[config.mk]
export PLATFORM = asap7
export DESIGN_NAME = fft_8p_loader_flat
export DESIGN_NICKNAME = d
export VERILOG_FILES = /design/src/rtl/fft_8p_loader_pkg.sv /design/src/rtl/fft_8p_loader_if.sv /design/src/rtl/fft_8p_loader_bank.sv /design/src/rtl/fft_8p_loader.sv /design/src/flat_wrapper.sv
export SDC_FILE = /design/constraint.sdc
export NUM_CORES = 1
export LEC_CHECK = 0
export ABC_CLOCK_PERIOD_IN_PS = 270
export BUFFER_PORTS_ARGS = -buffer_cell BUFx2_ASAP7_75t_R
export CORE_MARGIN = 1
export CORE_UTILIZATION = 43
export CORNER = TC
export CTS_CLUSTER_DIAMETER = 10
export DETAILED_ROUTE_END_ITERATION = 10
export PLACE_DENSITY_LB_ADDON = 0.12
export SYNTH_ARGS = -nofsm -noshare
export SYNTH_HDL_FRONTEND = slang
export SYNTH_SLANG_ARGS = --single-unit
[constraint.sdc]
# times in ps, capacitances in fF
create_clock -name clk -period 270 [get_ports clk]
set_clock_uncertainty 20 [all_clocks]
set_input_delay 13.5 -clock clk [delete_from_list [all_inputs] [get_ports clk]]
set_output_delay 13.5 -clock clk [all_outputs]
set_load 5 [all_outputs]
[src/rtl/fft_8p_loader_pkg.sv]
// Shared types and helpers for the FFT frame loader.
package fft_pkg;

    localparam int DATA_WIDTH_DEF = 16;
    localparam int N_DEF          = 8;

    // One complex sample at the default width.
    typedef struct packed {
        logic signed [DATA_WIDTH_DEF-1:0] re;
        logic signed [DATA_WIDTH_DEF-1:0] im;
    } cplx_t;

    typedef enum logic [1:0] {
        BANK_EMPTY   = 2'd0,
        BANK_FILLING = 2'd1,
        BANK_FULL    = 2'd2
    } bank_state_e;

    // Reverse the low 'bits' bits of k.
    function automatic int unsigned bitrev(input int unsigned k, input int unsigned bits);
        int unsigned r;
        r = 0;
        for (int unsigned i = 0; i < bits; i++) begin
            r[bits-1-i] = k[i];
        end
        return r;
    endfunction

endpackage

[src/rtl/fft_8p_loader_if.sv]
// Sample stream in, whole frame out, plus the framing error pulse.
interface fft_8p_loader_if
    import fft_pkg::*;
#(
    parameter int DATA_WIDTH = DATA_WIDTH_DEF,
    parameter int N          = N_DEF
);
    logic                               s_valid;
    logic                               s_ready;
    logic signed [DATA_WIDTH-1:0]       s_real;
    logic signed [DATA_WIDTH-1:0]       s_imag;
    logic                               s_last;
    logic                               f_valid;
    logic                               f_ready;
    logic [N-1:0][DATA_WIDTH-1:0]       f_real;
    logic [N-1:0][DATA_WIDTH-1:0]       f_imag;
    logic                               frame_err;

    // Sample source and frame consumer side.
    modport master (
        output s_valid, s_real, s_imag, s_last, f_ready,
        input  s_ready, f_valid, f_real, f_imag, frame_err
    );

    // Loader side.
    modport slave (
        input  s_valid, s_real, s_imag, s_last, f_ready,
        output s_ready, f_valid, f_real, f_imag, frame_err
    );
endinterface

[src/rtl/fft_8p_loader_bank.sv]
// One N-entry sample bank: single indexed write port, all slots readable in parallel.
module fft_frame_bank
    import fft_pkg::*;
#(
    parameter int DATA_WIDTH = DATA_WIDTH_DEF,
    parameter int N          = N_DEF,
    localparam int KW        = $clog2(N)
) (
    input  logic                          clk,
    input  logic                          wr_en,
    input  logic [KW-1:0]                 wr_addr,
    input  logic signed [DATA_WIDTH-1:0]  wr_real,
    input  logic signed [DATA_WIDTH-1:0]  wr_imag,
    output logic [N-1:0][DATA_WIDTH-1:0]  rd_real,
    output logic [N-1:0][DATA_WIDTH-1:0]  rd_imag
);

    logic [N-1:0][DATA_WIDTH-1:0] mem_real_q, mem_real_d;
    logic [N-1:0][DATA_WIDTH-1:0] mem_imag_q, mem_imag_d;

    // Next storage contents: only the addressed slot changes on a write.
    always_comb begin
        mem_real_d = mem_real_q;
        mem_imag_d = mem_imag_q;
        if (wr_en) begin
            mem_real_d[wr_addr] = wr_real;
            mem_imag_d[wr_addr] = wr_imag;
        end
    end

    // Storage needs no reset; contents are only looked at once a bank is FULL.
    always_ff @(posedge clk) begin
        mem_real_q <= mem_real_d;
        mem_imag_q <= mem_imag_d;
    end

    assign rd_real = mem_real_q;
    assign rd_imag = mem_imag_q;

endmodule

[src/rtl/fft_8p_loader.sv]
// Ping-pong frame loader: collects N samples per bank (optionally bit-reversed)
// and presents each completed bank as one parallel frame.
//
//   state        | meaning
//   BANK_EMPTY   | no samples held, free for the writer
//   BANK_FILLING | writer has stored at least one sample of a frame
//   BANK_FULL    | complete frame waiting for (or shown to) the consumer
module fft_8p_loader
    import fft_pkg::*;
#(
    parameter int DATA_WIDTH = DATA_WIDTH_DEF,
    parameter int N          = N_DEF,
    parameter int BITREV     = 1
) (
    input  logic            clk,
    input  logic            rst,
    fft_8p_loader_if.slave  bus
);

    localparam int unsigned KW     = $clog2(N);
    localparam logic [KW-1:0] K_LAST = KW'(N - 1);

    bank_state_e   bank_st_q [2];
    bank_state_e   bank_st_d [2];
    logic          wr_ptr_q, wr_ptr_d;
    logic          rd_ptr_q, rd_ptr_d;
    logic [KW-1:0] k_q, k_d;
    logic          err_q, err_d;

    logic          accept;
    logic          consume;
    logic [KW-1:0] wr_addr;

    logic [N-1:0][DATA_WIDTH-1:0] bank0_real, bank0_imag;
    logic [N-1:0][DATA_WIDTH-1:0] bank1_real, bank1_imag;

    assign bus.s_ready  = (bank_st_q[wr_ptr_q] != BANK_FULL);
    assign bus.f_valid  = (bank_st_q[rd_ptr_q] == BANK_FULL);
    assign bus.f_real   = rd_ptr_q ? bank1_real : bank0_real;
    assign bus.f_imag   = rd_ptr_q ? bank1_imag : bank0_imag;
    assign bus.frame_err = err_q;

    assign accept  = bus.s_valid && bus.s_ready;
    assign consume = bus.f_valid && bus.f_ready;

    // Write and read banks never coincide while both handshake, so the two
    // updates below touch different banks and can both take effect.
    assign wr_addr = (BITREV != 0) ? KW'(bitrev(32'(k_q), KW)) : k_q;

    // Bank states, pointers, sample index and framing error for the next cycle.
    always_comb begin
        bank_st_d = bank_st_q;
        wr_ptr_d  = wr_ptr_q;
        rd_ptr_d  = rd_ptr_q;
        k_d       = k_q;
        err_d     = 1'b0;

        if (consume) begin
            bank_st_d[rd_ptr_q] = BANK_EMPTY;
            rd_ptr_d            = ~rd_ptr_q;
        end

        if (accept) begin
            if (k_q == K_LAST) begin
                // Frame is complete even when s_last is missing; that only flags an error.
                bank_st_d[wr_ptr_q] = BANK_FULL;
                k_d                 = '0;
                wr_ptr_d            = ~wr_ptr_q;
                err_d               = ~bus.s_last;
            end else if (bus.s_last) begin
                // Early end: drop the partial frame and restart at slot index 0.
                k_d   = '0;
                err_d = 1'b1;
            end else begin
                k_d                 = k_q + 1'b1;
                bank_st_d[wr_ptr_q] = BANK_FILLING;
            end
        end
    end

    // Control state register with synchronous reset.
    always_ff @(posedge clk) begin
        if (rst) begin
            bank_st_q[0] <= BANK_EMPTY;
            bank_st_q[1] <= BANK_EMPTY;
            wr_ptr_q     <= 1'b0;
            rd_ptr_q     <= 1'b0;
            k_q          <= '0;
            err_q        <= 1'b0;
        end else begin
            bank_st_q <= bank_st_d;
            wr_ptr_q  <= wr_ptr_d;
            rd_ptr_q  <= rd_ptr_d;
            k_q       <= k_d;
            err_q     <= err_d;
        end
    end

    fft_frame_bank #(.DATA_WIDTH(DATA_WIDTH), .N(N)) u_bank0 (
        .clk     (clk),
        .wr_en   (accept && !wr_ptr_q),
        .wr_addr (wr_addr),
        .wr_real (bus.s_real),
        .wr_imag (bus.s_imag),
        .rd_real (bank0_real),
        .rd_imag (bank0_imag)
    );

    fft_frame_bank #(.DATA_WIDTH(DATA_WIDTH), .N(N)) u_bank1 (
        .clk     (clk),
        .wr_en   (accept && wr_ptr_q),
        .wr_addr (wr_addr),
        .wr_real (bus.s_real),
        .wr_imag (bus.s_imag),
        .rd_real (bank1_real),
        .rd_imag (bank1_imag)
    );

endmodule
[src/flat_wrapper.sv]
// flat-port wrapper written by rule: the top's interface ports become plain ports
module fft_8p_loader_flat import fft_pkg::*;
#(
    parameter int DATA_WIDTH = DATA_WIDTH_DEF,
    parameter int N          = N_DEF,
    parameter int BITREV     = 1
)
  (clk, rst, bus_s_valid, bus_s_real, bus_s_imag, bus_s_last, bus_f_ready, bus_s_ready, bus_f_valid, bus_f_real, bus_f_imag, bus_frame_err);
  fft_8p_loader_if #(.DATA_WIDTH(DATA_WIDTH), .N(N)) bus_i ();
  input  logic clk;
  input  logic rst;
  input wire logic [$bits(bus_i.s_valid)-1:0] bus_s_valid;
  input wire logic [$bits(bus_i.s_real)-1:0] bus_s_real;
  input wire logic [$bits(bus_i.s_imag)-1:0] bus_s_imag;
  input wire logic [$bits(bus_i.s_last)-1:0] bus_s_last;
  input wire logic [$bits(bus_i.f_ready)-1:0] bus_f_ready;
  output wire logic [$bits(bus_i.s_ready)-1:0] bus_s_ready;
  output wire logic [$bits(bus_i.f_valid)-1:0] bus_f_valid;
  output wire logic [$bits(bus_i.f_real)-1:0] bus_f_real;
  output wire logic [$bits(bus_i.f_imag)-1:0] bus_f_imag;
  output wire logic [$bits(bus_i.frame_err)-1:0] bus_frame_err;
  assign bus_i.s_valid = bus_s_valid;
  assign bus_i.s_real = bus_s_real;
  assign bus_i.s_imag = bus_s_imag;
  assign bus_i.s_last = bus_s_last;
  assign bus_i.f_ready = bus_f_ready;
  assign bus_s_ready = bus_i.s_ready;
  assign bus_f_valid = bus_i.f_valid;
  assign bus_f_real = bus_i.f_real;
  assign bus_f_imag = bus_i.f_imag;
  assign bus_frame_err = bus_i.frame_err;
  fft_8p_loader #(.DATA_WIDTH(DATA_WIDTH), .N(N), .BITREV(BITREV)) u_core (.clk(clk), .rst(rst), .bus(bus_i));
endmodule
[asap7_excerpts/config.mk]
# Some lines of asap7/config.mk
# A value set with ?= is a default, which the design's own settings replace.
export DONT_USE_CELLS          = *x1p*_ASAP7* *xp*_ASAP7*
export DONT_USE_CELLS          += SDF* ICG*
export IO_PLACER_H             ?= M4
export IO_PLACER_V             ?= M5
export MIN_ROUTING_LAYER       ?= M2
export MIN_CLK_ROUTING_LAYER   ?= M4
export MAX_ROUTING_LAYER       ?= M7
[asap7_excerpts/tech.lef]
# Some lines of asap7/lef/asap7_tech_1x_201209.lef
LAYER M2
  TYPE ROUTING ;
  DIRECTION HORIZONTAL ;
  WIDTH 0.018 ;
  PITCH 0.045 0.036 ;
END M2
LAYER M3
  TYPE ROUTING ;
  DIRECTION VERTICAL ;
  PITCH 0.036 ;
  WIDTH 0.018 ;
END M3
LAYER M4
  TYPE ROUTING ;
  DIRECTION HORIZONTAL ;
  PITCH 0.048 ;
  WIDTH 0.024 ;
END M4
LAYER M5
  TYPE ROUTING ;
  DIRECTION VERTICAL ;
  PITCH 0.048 ;
  WIDTH 0.024 ;
END M5
LAYER M6
  TYPE ROUTING ;
  DIRECTION HORIZONTAL ;
  PITCH 0.064 ;
  WIDTH 0.032 ;
END M6
LAYER M7
  TYPE ROUTING ;
  DIRECTION VERTICAL ;
  PITCH 0.064 ;
  WIDTH 0.032 ;
  TYPE ROUTING ;
  DIRECTION VERTICAL ;
END M7
# Some lines of asap7/lef/asap7sc7p5t_28_R_1x_220121a.lef
SITE asap7sc7p5t
  CLASS CORE ;
  SIZE 0.054 BY 0.270 ;
END asap7sc7p5t
[asap7_excerpts/setRC.tcl]
# Some lines of asap7/setRC.tcl
# kohm/um and fF/um, for estimates until the routed wires are extracted.
set_layer_rc -layer M2 -resistance 4.62311E-02 -capacitance 1.84542E-01
set_layer_rc -layer M3 -resistance 3.63251E-02 -capacitance 1.53955E-01
set_layer_rc -layer M4 -resistance 2.03083E-02 -capacitance 1.89434E-01
set_layer_rc -layer M5 -resistance 1.93005E-02 -capacitance 1.71593E-01
set_layer_rc -layer M6 -resistance 1.18619E-02 -capacitance 1.76146E-01
set_layer_rc -layer M7 -resistance 1.25311E-02 -capacitance 1.47030E-01
set_wire_rc -signal -resistance 3.23151E-02 -capacitance 1.73323E-01
set_wire_rc -clock -resistance 5.13971E-02 -capacitance 1.44549E-01
[asap7_excerpts/cells.lib]
/* Parts of the Liberty data used for synthesis and timing (excerpt, values as in the source).
   Cells: for some kinds of gate, the type with the most instances after synthesis of the first run.
   It also covers part of the worst setup path after synthesis of the first run. Delay tables are
   given for some arcs of that path, cut to the rows and columns near its slews and loads. Of an
   arc's conditions, only those that set its delay on the path are kept. All files have the units
   and conditions of the first. Everything else is left out. */
/* asap7/lib/NLDM/asap7sc7p5t_AO_RVT_TT_nldm_211120.lib.gz */
library (asap7sc7p5t_AO_RVT_TT_nldm_211120) {
  delay_model : table_lookup;
  capacitive_load_unit (1,ff);
  leakage_power_unit : "1pW";
  time_unit : "1ps";
  voltage_unit : "1V";
  nom_temperature : 25;
  nom_voltage : 0.7;
  operating_conditions (PVT_0P7V_25C) {
    process : 1;
    temperature : 25;
    voltage : 0.7;
  }
  lu_table_template (delay_template_7x7_x1) {
    variable_1 : input_net_transition;
    variable_2 : total_output_net_capacitance;
  }
  cell (AO21x1_ASAP7_75t_R) {
    area : 0.08748;
    leakage_power () {
      value : 121.333;
    }
    pin (Y) {
      direction : output;
      function : "(A1 * A2) + (B)";
      max_capacitance : 46.08;
      timing () {
        related_pin : "B";
        timing_sense : positive_unate;
        timing_type : combinational;
        when : "(!A1 * A2)";
        cell_rise (delay_template_7x7_x1) {
          index_1 ("10, 20");
          index_2 ("0.72, 1.44, 2.88");
          values ( \
            "15.5146, 18.6053, 24.4576", \
            "18.483, 21.5831, 27.4473" \
          );
        }
      }
    }
    pin (A1) {
      direction : input;
      capacitance : 0.556025;
    }
    pin (A2) {
      direction : input;
      capacitance : 0.57002;
    }
    pin (B) {
      direction : input;
      capacitance : 0.570737;
    }
  }
}
/* asap7/lib/NLDM/asap7sc7p5t_INVBUF_RVT_TT_nldm_220122.lib.gz */
library (asap7sc7p5t_INVBUF_RVT_TT_nldm_211120) {
  lu_table_template (delay_template_7x7_x1) {
    variable_1 : input_net_transition;
    variable_2 : total_output_net_capacitance;
  }
  cell (BUFx2_ASAP7_75t_R) {
    area : 0.0729;
    pin (Y) {
      direction : output;
      function : "A";
      max_capacitance : 92.16;
      timing () {
        related_pin : "A";
        timing_sense : positive_unate;
        timing_type : combinational;
        cell_rise (delay_template_7x7_x1) {
          index_1 ("10, 20, 40");
          index_2 ("2.88, 5.76");
          values ( \
            "22.2233, 28.3809", \
            "25.515, 31.5351", \
            "31.04, 37.1229" \
          );
        }
      }
    }
    pin (A) {
      direction : input;
      capacitance : 0.534279;
    }
  }
  cell (BUFx6f_ASAP7_75t_R) {
    area : 0.1458;
    pin (Y) {
      direction : output;
      function : "A";
      max_capacitance : 184.32;
      timing () {
        related_pin : "A";
        timing_sense : positive_unate;
        timing_type : combinational;
        cell_rise (delay_template_7x7_x1) {
          index_1 ("10, 20, 40, 80");
          index_2 ("2.88, 5.76");
          values ( \
            "16.4199, 18.8364", \
            "19.7255, 22.1322", \
            "24.7103, 27.1907", \
            "31.5073, 34.1041" \
          );
        }
      }
    }
    pin (A) {
      direction : input;
      capacitance : 1.20287;
    }
  }
  cell (INVx1_ASAP7_75t_R) {
    area : 0.04374;
    leakage_power () {
      value : 51.1588;
    }
    pin (Y) {
      direction : output;
      function : "!A";
      max_capacitance : 46.08;
      timing () {
        related_pin : "A";
        timing_sense : negative_unate;
        timing_type : combinational;
        cell_rise (delay_template_7x7_x1) {
          index_1 ("40, 80");
          index_2 ("0.72, 1.44, 2.88");
          values ( \
            "15.6899, 20.6986, 28.2361", \
            "21.0838, 28.1233, 38.7407" \
          );
        }
      }
    }
    pin (A) {
      direction : input;
      capacitance : 0.619928;
    }
  }
}
/* asap7/lib/NLDM/asap7sc7p5t_SEQ_RVT_TT_nldm_220123.lib */
library (asap7sc7p5t_SEQ_RVT_TT_nldm_220123) {
  lu_table_template (delay_template_7x7) {
    variable_1 : input_net_transition;
    variable_2 : total_output_net_capacitance;
  }
  cell (DFFHQNx1_ASAP7_75t_R) {
    area : 0.2916;
    leakage_power () {
      value : 229.737;
    }
    pin (QN) {
      direction : output;
      function : "IQN";
      max_capacitance : 46.08;
      timing () {
        related_pin : "CLK";
        timing_sense : non_unate;
        timing_type : rising_edge;
        cell_fall (delay_template_7x7) {
          index_1 ("5, 10");
          index_2 ("5.76, 11.52");
          values ( \
            "71.3712, 92.0028", \
            "73.1098, 93.7363" \
          );
        }
      }
    }
    pin (CLK) {
      direction : input;
      capacitance : 0.474736;
    }
    pin (D) {
      direction : input;
      capacitance : 0.558822;
    }
    ff (IQN,IQNN) {
      clocked_on : "CLK";
      next_state : "!D";
    }
  }
}
/* asap7/lib/NLDM/asap7sc7p5t_SIMPLE_RVT_TT_nldm_211120.lib.gz */
library (asap7sc7p5t_SIMPLE_RVT_TT_nldm_211120) {
  lu_table_template (delay_template_7x7_x1) {
    variable_1 : input_net_transition;
    variable_2 : total_output_net_capacitance;
  }
  cell (AND3x1_ASAP7_75t_R) {
    area : 0.08748;
    pin (Y) {
      direction : output;
      function : "(A * B * C)";
      max_capacitance : 46.08;
      timing () {
        related_pin : "B";
        timing_sense : positive_unate;
        timing_type : combinational;
        cell_rise (delay_template_7x7_x1) {
          index_1 ("20, 40, 80");
          index_2 ("0.72, 1.44, 2.88");
          values ( \
            "26.3619, 30.0796, 36.5231", \
            "30.2558, 34.1009, 40.6426", \
            "36.0929, 39.9638, 46.6283" \
          );
        }
      }
    }
    pin (A) {
      direction : input;
      capacitance : 0.589755;
    }
    pin (B) {
      direction : input;
      capacitance : 0.553015;
    }
    pin (C) {
      direction : input;
      capacitance : 0.55229;
    }
  }
  cell (AND3x2_ASAP7_75t_R) {
    area : 0.10206;
    pin (Y) {
      direction : output;
      function : "(A * B * C)";
      max_capacitance : 92.16;
      timing () {
        related_pin : "A";
        timing_sense : positive_unate;
        timing_type : combinational;
        cell_rise (delay_template_7x7_x1) {
          index_1 ("20, 40, 80");
          index_2 ("2.88, 5.76, 11.52");
          values ( \
            "35.2807, 42.2934, 54.6271", \
            "40.9843, 48.0089, 60.3513", \
            "49.5315, 56.6829, 69.2757" \
          );
        }
      }
    }
    pin (A) {
      direction : input;
      capacitance : 0.590458;
    }
    pin (B) {
      direction : input;
      capacitance : 0.550805;
    }
    pin (C) {
      direction : input;
      capacitance : 0.584114;
    }
  }
}
* Use of the excerpt's cells after synthesis of the first run
** Instances and area
- DFFHQNx1 :: count 522, area of all instances 152.215 um^2
- AO21x1 :: count 489, area of all instances 42.778 um^2
- INVx1 :: count 389, area of all instances 17.015 um^2
- AND3x1 :: count 359, area of all instances 31.405 um^2
- BUFx2 :: count 170, area of all instances 12.393 um^2
- BUFx6f :: count 29, area of all instances 4.228 um^2
- AND3x2 :: count 2, area of all instances 0.204 um^2
- other types (24) :: count 807, area of all instances 80.890 um^2
- total :: count 2767, area of all instances 341.128 um^2

* Worst setup path after synthesis of the first run, arc by arc
OpenSTA, ideal clock, no wires.
** Start of the path
- Path type :: register to register
- Clock arrival at the launching flip-flop :: 0.0 ps
** Arcs
- DFFHQNx1 :: timing arc CLK to QN, edge in and out rise to fall, input slew 0.0 ps, load capacitance 5.80 fF, arc delay 69.8 ps, arrival at the output 69.8 ps
- INVx1 :: timing arc A to Y, edge in and out fall to rise, input slew 53.4 ps, load capacitance 2.16 fF, arc delay 27.5 ps, arrival at the output 97.2 ps
- AND3x2 :: timing arc A to Y, edge in and out rise to rise, input slew 32.1 ps, load capacitance 4.23 fF, arc delay 42.0 ps, arrival at the output 139.3 ps
- BUFx6f :: timing arc A to Y, edge in and out rise to rise, input slew 26.8 ps, load capacitance 5.41 fF, arc delay 23.6 ps, arrival at the output 162.8 ps
- BUFx2 :: timing arc A to Y, edge in and out rise to rise, input slew 12.7 ps, load capacitance 5.53 fF, arc delay 28.7 ps, arrival at the output 191.6 ps
- AND3x1 :: timing arc B to Y, edge in and out rise to rise, input slew 27.9 ps, load capacitance 0.56 fF, arc delay 27.1 ps, arrival at the output 218.7 ps
- AO21x1 :: timing arc B to Y, edge in and out rise to rise, input slew 11.9 ps, load capacitance 0.56 fF, arc delay 15.4 ps, arrival at the output 234.1 ps
** At the end point
- Arrival time :: 234.1 ps
- Data required time :: 230.0 ps
- Slack :: -4.1 ps

==> results of run 1 <==
## worst max-delay path: cells and delay by family (launching register included)
| family | cells | cell delay (ps) |
|---|---|---|
| AO/OA/AOI/OAI | 1 | 14 |
| buffers and inverters | 3 | 93 |
| AND/OR/NAND/NOR | 1 | 31 |
| flip-flops | 1 | 79 |
## sequential cells by signal (all words and copies together), names as in the netlist
register,count
u_core.u_bank1.rd_imag,128
u_core.bus.frame_err,1
u_core.k_q,3
u_core.u_bank0.rd_imag,128
u_core.bank_st_q,4
u_core.wr_ptr_q,1
u_core.u_bank0.rd_real,128
u_core.u_bank1.rd_real,128
u_core.rd_ptr_q,1
## worst max-delay path by stage
stage | from | end | slack [ps] | depth (start not counted)
after floorplan | u_core.wr_ptr_q$_SDFFE_PP0P_ | u_core.bank_st_q[2]$_SDFF_PP0_ | 0.3 | 7
after global placement | u_core.bank_st_q[0]$_SDFF_PP0_ | u_core.u_bank1.rd_imag[102]$_DFFE_PP_ | -13 | 6
after detailed placement | u_core.bank_st_q[0]$_SDFF_PP0_ | u_core.u_bank1.rd_imag[106]$_DFFE_PP_ | -11 | 6
after CTS | u_core.rd_ptr_q$_SDFFE_PP0P_ | bus_f_real[52] | -87 | 5
after global routing | u_core.rd_ptr_q$_SDFFE_PP0P_ | bus_f_real[33] | -103 | 5
final | u_core.rd_ptr_q$_SDFFE_PP0P_ | bus_f_imag[83] | -92 | 5
## report_power, final
part / switching [mW] / total, mW / internal (mW)
sequential: 0.0765 / 2.56 / 2.48
combinational: 0.456 / 0.822 / 0.365
clock: 0.893 / 1.95 / 1.06
total: 1.43 / 5.33 / 3.90
## what timing repair did
item | 4_1_cts | 5_1_grt
gates resized for setup | 142 | 123
hold buffers | 115 | 1
cloned | 4 | 5
pin swaps | 0 | 5
endpoints found under the setup margin | 442 | 746
hold endpoints to repair | 522 | 1
setup buffers | 1 | 0
## cells in the final DEF, fill, tap and decap left out, types with 20 or more instances in the layout
cell / instances
AND2x2_ASAP7_75t_R: 65
AND3x1_ASAP7_75t_R: 359
AND4x1_ASAP7_75t_R: 33
AO21x1_ASAP7_75t_R: 489
AO21x2_ASAP7_75t_R: 20
AOI21x1_ASAP7_75t_R: 171
BUFx16f_ASAP7_75t_R: 37
BUFx2_ASAP7_75t_R: 292
BUFx3_ASAP7_75t_R: 91
BUFx4f_ASAP7_75t_R: 50
BUFx6f_ASAP7_75t_R: 90
DFFHQNx1_ASAP7_75t_R: 520
INVx1_ASAP7_75t_R: 386
NAND2x1_ASAP7_75t_R: 194
NOR2x1_ASAP7_75t_R: 33
OA21x2_ASAP7_75t_R: 196
## final cells by class
| type | count | area, sq um | share of cell area |
|---|---|---|---|
| Clock buffer | 49 | 13.3 | 0.0333 |
| Clock inverter | 12 | 2.32 | 0.00582 |
| Inverter | 391 | 17.2 | 0.0433 |
| Sequential cell | 522 | 152 | 0.382 |
| Timing Repair Buffer | 542 | 54.6 | 0.137 |
| Tap cell | 261 | 7.61 | 0.0191 |
| Multi-Input combinational cell | 1601 | 151 | 0.379 |
## Yosys cell counts (2+ instances only)
cell type,count
AND2x2_ASAP7_75t_R,75
AND3x1_ASAP7_75t_R,359
AND3x2_ASAP7_75t_R,2
AND4x1_ASAP7_75t_R,33
AO21x1_ASAP7_75t_R,489
AO21x2_ASAP7_75t_R,20
AO32x1_ASAP7_75t_R,2
AOI211x1_ASAP7_75t_R,2
AOI21x1_ASAP7_75t_R,171
BUFx12f_ASAP7_75t_R,2
BUFx2_ASAP7_75t_R,170
BUFx3_ASAP7_75t_R,50
BUFx4f_ASAP7_75t_R,2
BUFx6f_ASAP7_75t_R,29
DFFHQNx1_ASAP7_75t_R,522
INVx1_ASAP7_75t_R,389
NAND2x1_ASAP7_75t_R,199
NAND2x2_ASAP7_75t_R,3
NOR2x1_ASAP7_75t_R,33
OA211x2_ASAP7_75t_R,8
OA21x2_ASAP7_75t_R,196
OAI21x1_ASAP7_75t_R,2
## routing by layer
layer  routed length [um]  GRT usage  vias to the layer above
M7                      0          0                        -
M6                      0          0                        0
M5                    184     0.0165                        0
M4                    930     0.0283                      203
M3                   4070      0.218                     1507
M2                   3850      0.301                    14200
M1                      -          -                     9668
## cells by family (layout without fill, tap and decap cells)
logic type,Yosys count,after routing,synth area share
compound gates,891,891,0.254
flops,522,522,0.446
simple gates,709,709,0.185
buf+inv,644,994,0.114
xor+xnor,1,1,0.000470
## stage by stage
step / TNS [ps] / util / hold slack (ps)
global placement: -229 / 0.462 / 19.8
CTS: -21198 / 0.498 / 1.09
floorplan: 0 / - / -4.45
detailed placement: -307 / 0.462 / 19.3
global route: -29304 / 0.504 / 2.06
finish: -22438 / 0.504 / 7.58
==> impl.org, run 1 <==
** Run status
- The run finished, with violations left.
- The final reports fail on negative setup slack.

** Synth
- In this run, distinct cell masters in the synthesized netlist total 31.
- Post-synthesis average cell area :: between 0.1 and 0.15 sq um
- Nets in the synthesized netlist :: 2804
- Synthesized netlist cell count :: about 2800
- Synth Flop Type :: DFFHQNx1_ASAP7_75t_R
- Mapped Area :: between 300 and 400 sq um
- Of all cell types, the one taking the most synthesized area is DFFHQNx1_ASAP7_75t_R.
- After synthesis the netlist holds a flip-flop and latch count of roughly 520.
- Of all flip-flops after synthesis, the portion carrying an async set or reset was 0.
- For this run, the number of Yosys warnings is 1.
- For this run, the register share of the synthesized area comes to 0.446.
- The share of synthesized area in the top cell type comes to 0.446.
- Cell types occupying the most area after synthesis :: DFFHQNx1_ASAP7_75t_R (45%), AO21x1_ASAP7_75t_R (13%), AND3x1_ASAP7_75t_R (9.2%)

** Min path
- Count of cells along the worst hold path :: 8
- The min-delay analysis places its worst path in the category in2reg.
- The startpoint identified for the worst hold timing path is rst.
- Worst Hold Endpoint :: u_core.wr_ptr_q$_SDFFE_PP0P_

** Critical path
- Max FO, Critical Path :: 23
- STA classifies the critical path startpoint as a flop.
- STA puts the critical path data required time at ~240 ps.
- The critical path is of the reg2out type.
- The worst register-to-register path ends at u_core.u_bank1.rd_imag[22]$_DFFE_PP_.
- Endpoint kind of the worst setup timing path :: primary output
- Arrival time at the worst endpoint :: roughly 330 ps
- Worst reg2reg path startpoint :: u_core.bank_st_q[0]$_SDFF_PP0_
- The worst register-to-register path has a depth of 6.
- The signal on the critical path passes through BUFx12f > BUFx24 > AND2x2 > AOI21x1 > BUFx3.
- The worst register-to-register path has a setup slack of -18 ps.
- On the worst path, the slowest cell contributes a delay of slightly below 80 ps.
- The slowest stage of the critical path is the DFFHQNx3_ASAP7_75t_R cell.

** Finish
- In the final design database the tool counted 3129 nets.
- Share of layout cells above drive strength 1 :: 0.296
- Once layout is done, the placed cells without fillers occupy between 300 and 400 sq um.
- Counting the fill cells in the layout gives between 4000 and 5000.
- Antenna diode count :: 0
- Finished Layout Cells :: roughly 3400
- From synthesis to final layout, the design area changed by 16.7%.

** STA
- Max Slew Vio Count :: 0
- For the pin with the worst max-slew slack, the measured transition is ~140 ps.
- In this run the tightest slew margin relative to its limit is 0.557.
- Final clock period utilization by the worst path :: 1.34
- Timing would allow up to about 2.8 GHz.
- Setup repair after global routing could not meet its margin everywhere.
- Counting I/O delays and the setup requirement, the final critical path takes 362 ps.
- The number of failing hold endpoints at the final stage came to 0.
- Setup violations remaining at the end of the flow were counted as just over 600.
- Worst setup slack after layout :: -92.0 ps

** Detailed routing
- Routed WL per cell :: roughly 2.7 um
- Detailed Route Iter0 Violations :: 587
- Number of vias per cell after detailed routing :: between 7 and 8
- The final route contains around 26000 vias.
- Number of nets with antenna violations after detailed routing :: 0
- Before antenna repair, the detailed router went through 4 iterations.
- Number of remaining DRC errors :: 0
- The routed design has about 9.0 mm of wire.

** Floorplanning
- In this run the horizontal extent of the chip is 30.2 um.
- The initialized floorplan defines approximately 100 standard-cell rows.
- Initial cell density of the core :: 0.432
- During I/O placement, the number of pins put on the boundary was a little under 300.
- Core region area :: approximately 800 sq um
- The die is a little over 30 um tall.
- The die covers approximately 910 sq um.

** Global routing
- Entering global routing, the biggest net connects 50 pins.
- Summed over all layers, the global routing overflow is 0.
- Total track usage :: 0.115
- The via count of the first global-routing pass came to between 20000 and 25000.
- The first global-routing pass estimated approximately 13 mm of wire.

** Placement
- Global placement routability congestion :: about 0.56
- Post-Place Cells :: 3191
- Port buffering added 295 buffers.
- Timing analysis after detailed placement gives a worst setup slack of -10.9 ps.
- Post-detailed-placement cell area :: 365 sq um
- Post-DP HPWL :: 5.67 mm

** Clock tree
- In this run the clock root is driven by a BUFx8_ASAP7_75t_R.
- Clock-pin slew was measured on the worst setup and hold paths at roughly 16 ps.
- Counting along the longest clock path gives a buffer depth of 3.
- Count of H-tree levels built during CTS :: 2
- Number of buffers added by the clock tree synthesis step :: 34
- Clock tree from TritonCTS :: done
- At the later pin of the worst-skew pair, clock insertion delay measures 93 ps.
- CTS saw 522 sinks.

** Power and ir drop
- For this design the static power due to leakage is about 440 nW.
- After layout, the design draws a total of 5.33 mW.
- In this run the power density over the cells is approximately 13000 mW/mm^2.
- Peak supply drop :: between 5 and 6 mV

** Flow run
- Maxcap violations :: 0
(Power assumes the default switching activity.)
==> inputs of run 2 (changes only) <==
CORE_ASPECT_RATIO = 1.25   (was default)
REMOVE_ABC_BUFFERS = 1   (was default)
SKIP_CTS_REPAIR_TIMING = 1   (was default)
==> run 2 against run 1 <==
The run still ends with negative setup slack unresolved. Largest power group unchanged. Flip-flop and latch count stayed put. Largest cell class unchanged. Non-clock buffer count increased by 60. Clock power shrank 7%. Sequential share of layout area shrank 1.0 points. Setup slack worse by 35 ps. Maximum frequency is 8.8% lower. Via count increased by 1.9%. Register-to-register slack worse by 5 ps.
==> impl.org, run 2 (synthesis gave the netlist of run 1 again) <==
** STA
- Total negative slack :: -29498 ps
- Worst setup slack after layout :: -127 ps
- Setup violations remaining at the end of the flow were counted as around 650.
- Hold Fails Final Rpt :: 0
- Hold is met by between 4 and 5 ps.
- In the finished design, the share of the clock period the worst path needs comes to 1.47.
- Setup repair after global routing could not meet its margin everywhere.
- Measured against its own limit, the worst slew margin works out to 0.537.
- Max Slew Vio Count :: 0
- Peak Freq :: about 2.5 GHz
- Minimum clock period :: between 300 and 400 ps
- Worst-Margin Slew :: 148 ps

** Power and ir drop
- Peak supply drop :: 5.58 mV
- The analysis attributes to cell leakage a power of around 470 nW.
- Total power of the final layout :: 5.24 mW
- For this design the ratio of total power to cell area is between 10000 and 15000 mW/mm^2.

** Detailed routing
- Number of nets with antenna violations after detailed routing :: 0
- WL final :: 9.54 mm
- Using the TritonRoute via totals, the vias-per-cell ratio works out to about 7.5.
- After detailed routing, the average wire length per cell comes to roughly 2.8 um.
- For this run, design rule violations remaining after detail routing come to 0.
- Before antenna repair, the detailed router went through 6 iterations.
- Detailed Route Iter0 Violations :: about 550
- Summing over every cut layer, the via total after detailed routing is between 20000 and 30000.

** Critical path
- Crit-path max cell delay :: slightly below 80 ps
- Data arrives at the worst endpoint at between 300 and 400 ps.
- At the worst endpoint, the required time is approximately 240 ps.
- Cell breakdown of the critical path :: BUFx16f > BUFx12f > NAND2x1 > OA21x2 > BUFx2
- STA classifies the critical path endpoint as a primary output.
- The worst setup path is launched from a flop.
- Critical path class :: reg2out
- Max FO, Critical Path :: 35
- Critical path's slowest cell :: DFFHQNx3_ASAP7_75t_R

** Finish
- Of the cells placed in the final design, the portion with a size suffix greater than 1 is 0.307.
- At the end of the flow the core is filled with cells to 0.519.
- Compared with the post-synthesis result, the final layout area differs by 20.0%.
- At the end of the flow, the number of nets in the layout was approximately 3200.
- Post-route cell area :: just over 400 sq um
- The number of antenna diodes in the final layout is 0.
- Leaving out fill and tap cells, the most frequent cell in the layout is DFFHQNx1_ASAP7_75t_R.
- Finished Layout Cells :: around 3500
- The top cell types in the final layout, fill and taps aside, are DFFHQNx1_ASAP7_75t_R (520), AO21x1_ASAP7_75t_R (489), INVx1_ASAP7_75t_R (388).

** Placement
- Post-DP HPWL :: around 6 mm
- At the end of routability-driven placement, the weighted congestion stood at 0.565.
- Summing all placed instances gives a cell area of approximately 370 sq um.
- # port buffers :: about 300
- Pre-CTS worst setup slack :: -4.01 ps
- Post-Place Cells :: 3240

** Clock tree
- Max Root-Sink Buffers :: 3
- Clock latency on the worst-skew pair, taken at its later pin, is 100 ps.
- Counting every sink on the clock net gives approximately 520.
- TritonCTS built the clock tree.
- Count of H-tree levels built during CTS :: 1
- Number of buffers added by the clock tree synthesis step :: 28
- Clock-pin slew was measured on the worst setup and hold paths at between 15 and 20 ps.
- Root Buffer :: BUFx8_ASAP7_75t_R

** Floorplanning
- Area enclosed by the die boundary :: about 910 sq um
- Initial cell density of the core :: 0.433
- After floorplanning, the core was divided into 116 placement rows.
- Measured along the y axis, the die boundary spans around 33 um.
- After floorplanning, the core was sized to cover between 700 and 800 sq um.
- between 200 and 300 I/O pins were placed.
- The floorplan step set the die width to between 20 and 30 um.

** Global routing
- Global-route wire length before repair :: 13.0 mm
- Total track usage :: 0.114
- Global route overflow :: 0
- Pin count of the biggest net entering global routing :: 50
- The via count of the first global-routing pass was 22200.

** Run status
- Violations in the final reports :: negative setup slack
- The flow ran to the end, but the final reports show violations.

** Flow run
- Max-cap violations in this run came to 0.

** Min path
- The min-delay analysis places its worst path in the category in2reg.
## run 2: worst paths after layout
| check | startpoint | endpoint | slack, ps | cells past startpoint |
|---|---|---|---|---|
| worst max register to register | u_core.k_q[0]$_SDFFE_PP0P_ | u_core.u_bank0.rd_real[12]$_DFFE_PP_ | -23 | 5 |
| worst min-delay path | bus_s_real[0] | u_core.u_bank1.rd_real[32]$_DFFE_PP_ | 5 | 6 |
| worst max-delay path | u_core.rd_ptr_q$_SDFFE_PP0P_ | bus_f_imag[101] | -127 | 5 |
| worst min register to register | u_core.u_bank0.rd_real[52]$_DFFE_PP_ | u_core.u_bank0.rd_real[52]$_DFFE_PP_ | 32 | 1 |
## run 2: area by class of cell
class / count / area (sq um)
Inverter: 391 / 17.3
Sequential cell: 522 / 152
Timing Repair Buffer: 602 / 66.9
Fill cell: 4021 / 379
Clock buffer: 44 / 12.1
Tap cell: 291 / 8.49
Multi-Input combinational cell: 1601 / 151
Clock inverter: 8 / 1.46
## run 2: worst max-delay path: cells and delay by family (launching register included)
family | cells | cell delay, ps
compound gates | 1 | 24
buf+inv | 3 | 103
flops | 1 | 77
simple gates | 1 | 14
## run 2: power by group
group	total, mW	leakage, nW	switching [mW]	internal [mW]
clock	1.82	20.1	0.850	0.969
combinational	0.874	340	0.468	0.406
sequential	2.55	115	0.0765	2.47
## run 2: layer usage
layer  up-vias  part of all wire  wire length [um]  global-route usage
M4         191             0.091               864              0.0183
M6           0                 0                 0                   0
M7           -                 0                 0                   0
M5           0             0.019               183              0.0164
M1        9774                 -                 -                   -
M2       14400              0.40              3790               0.281
M3        1635              0.49              4700               0.238
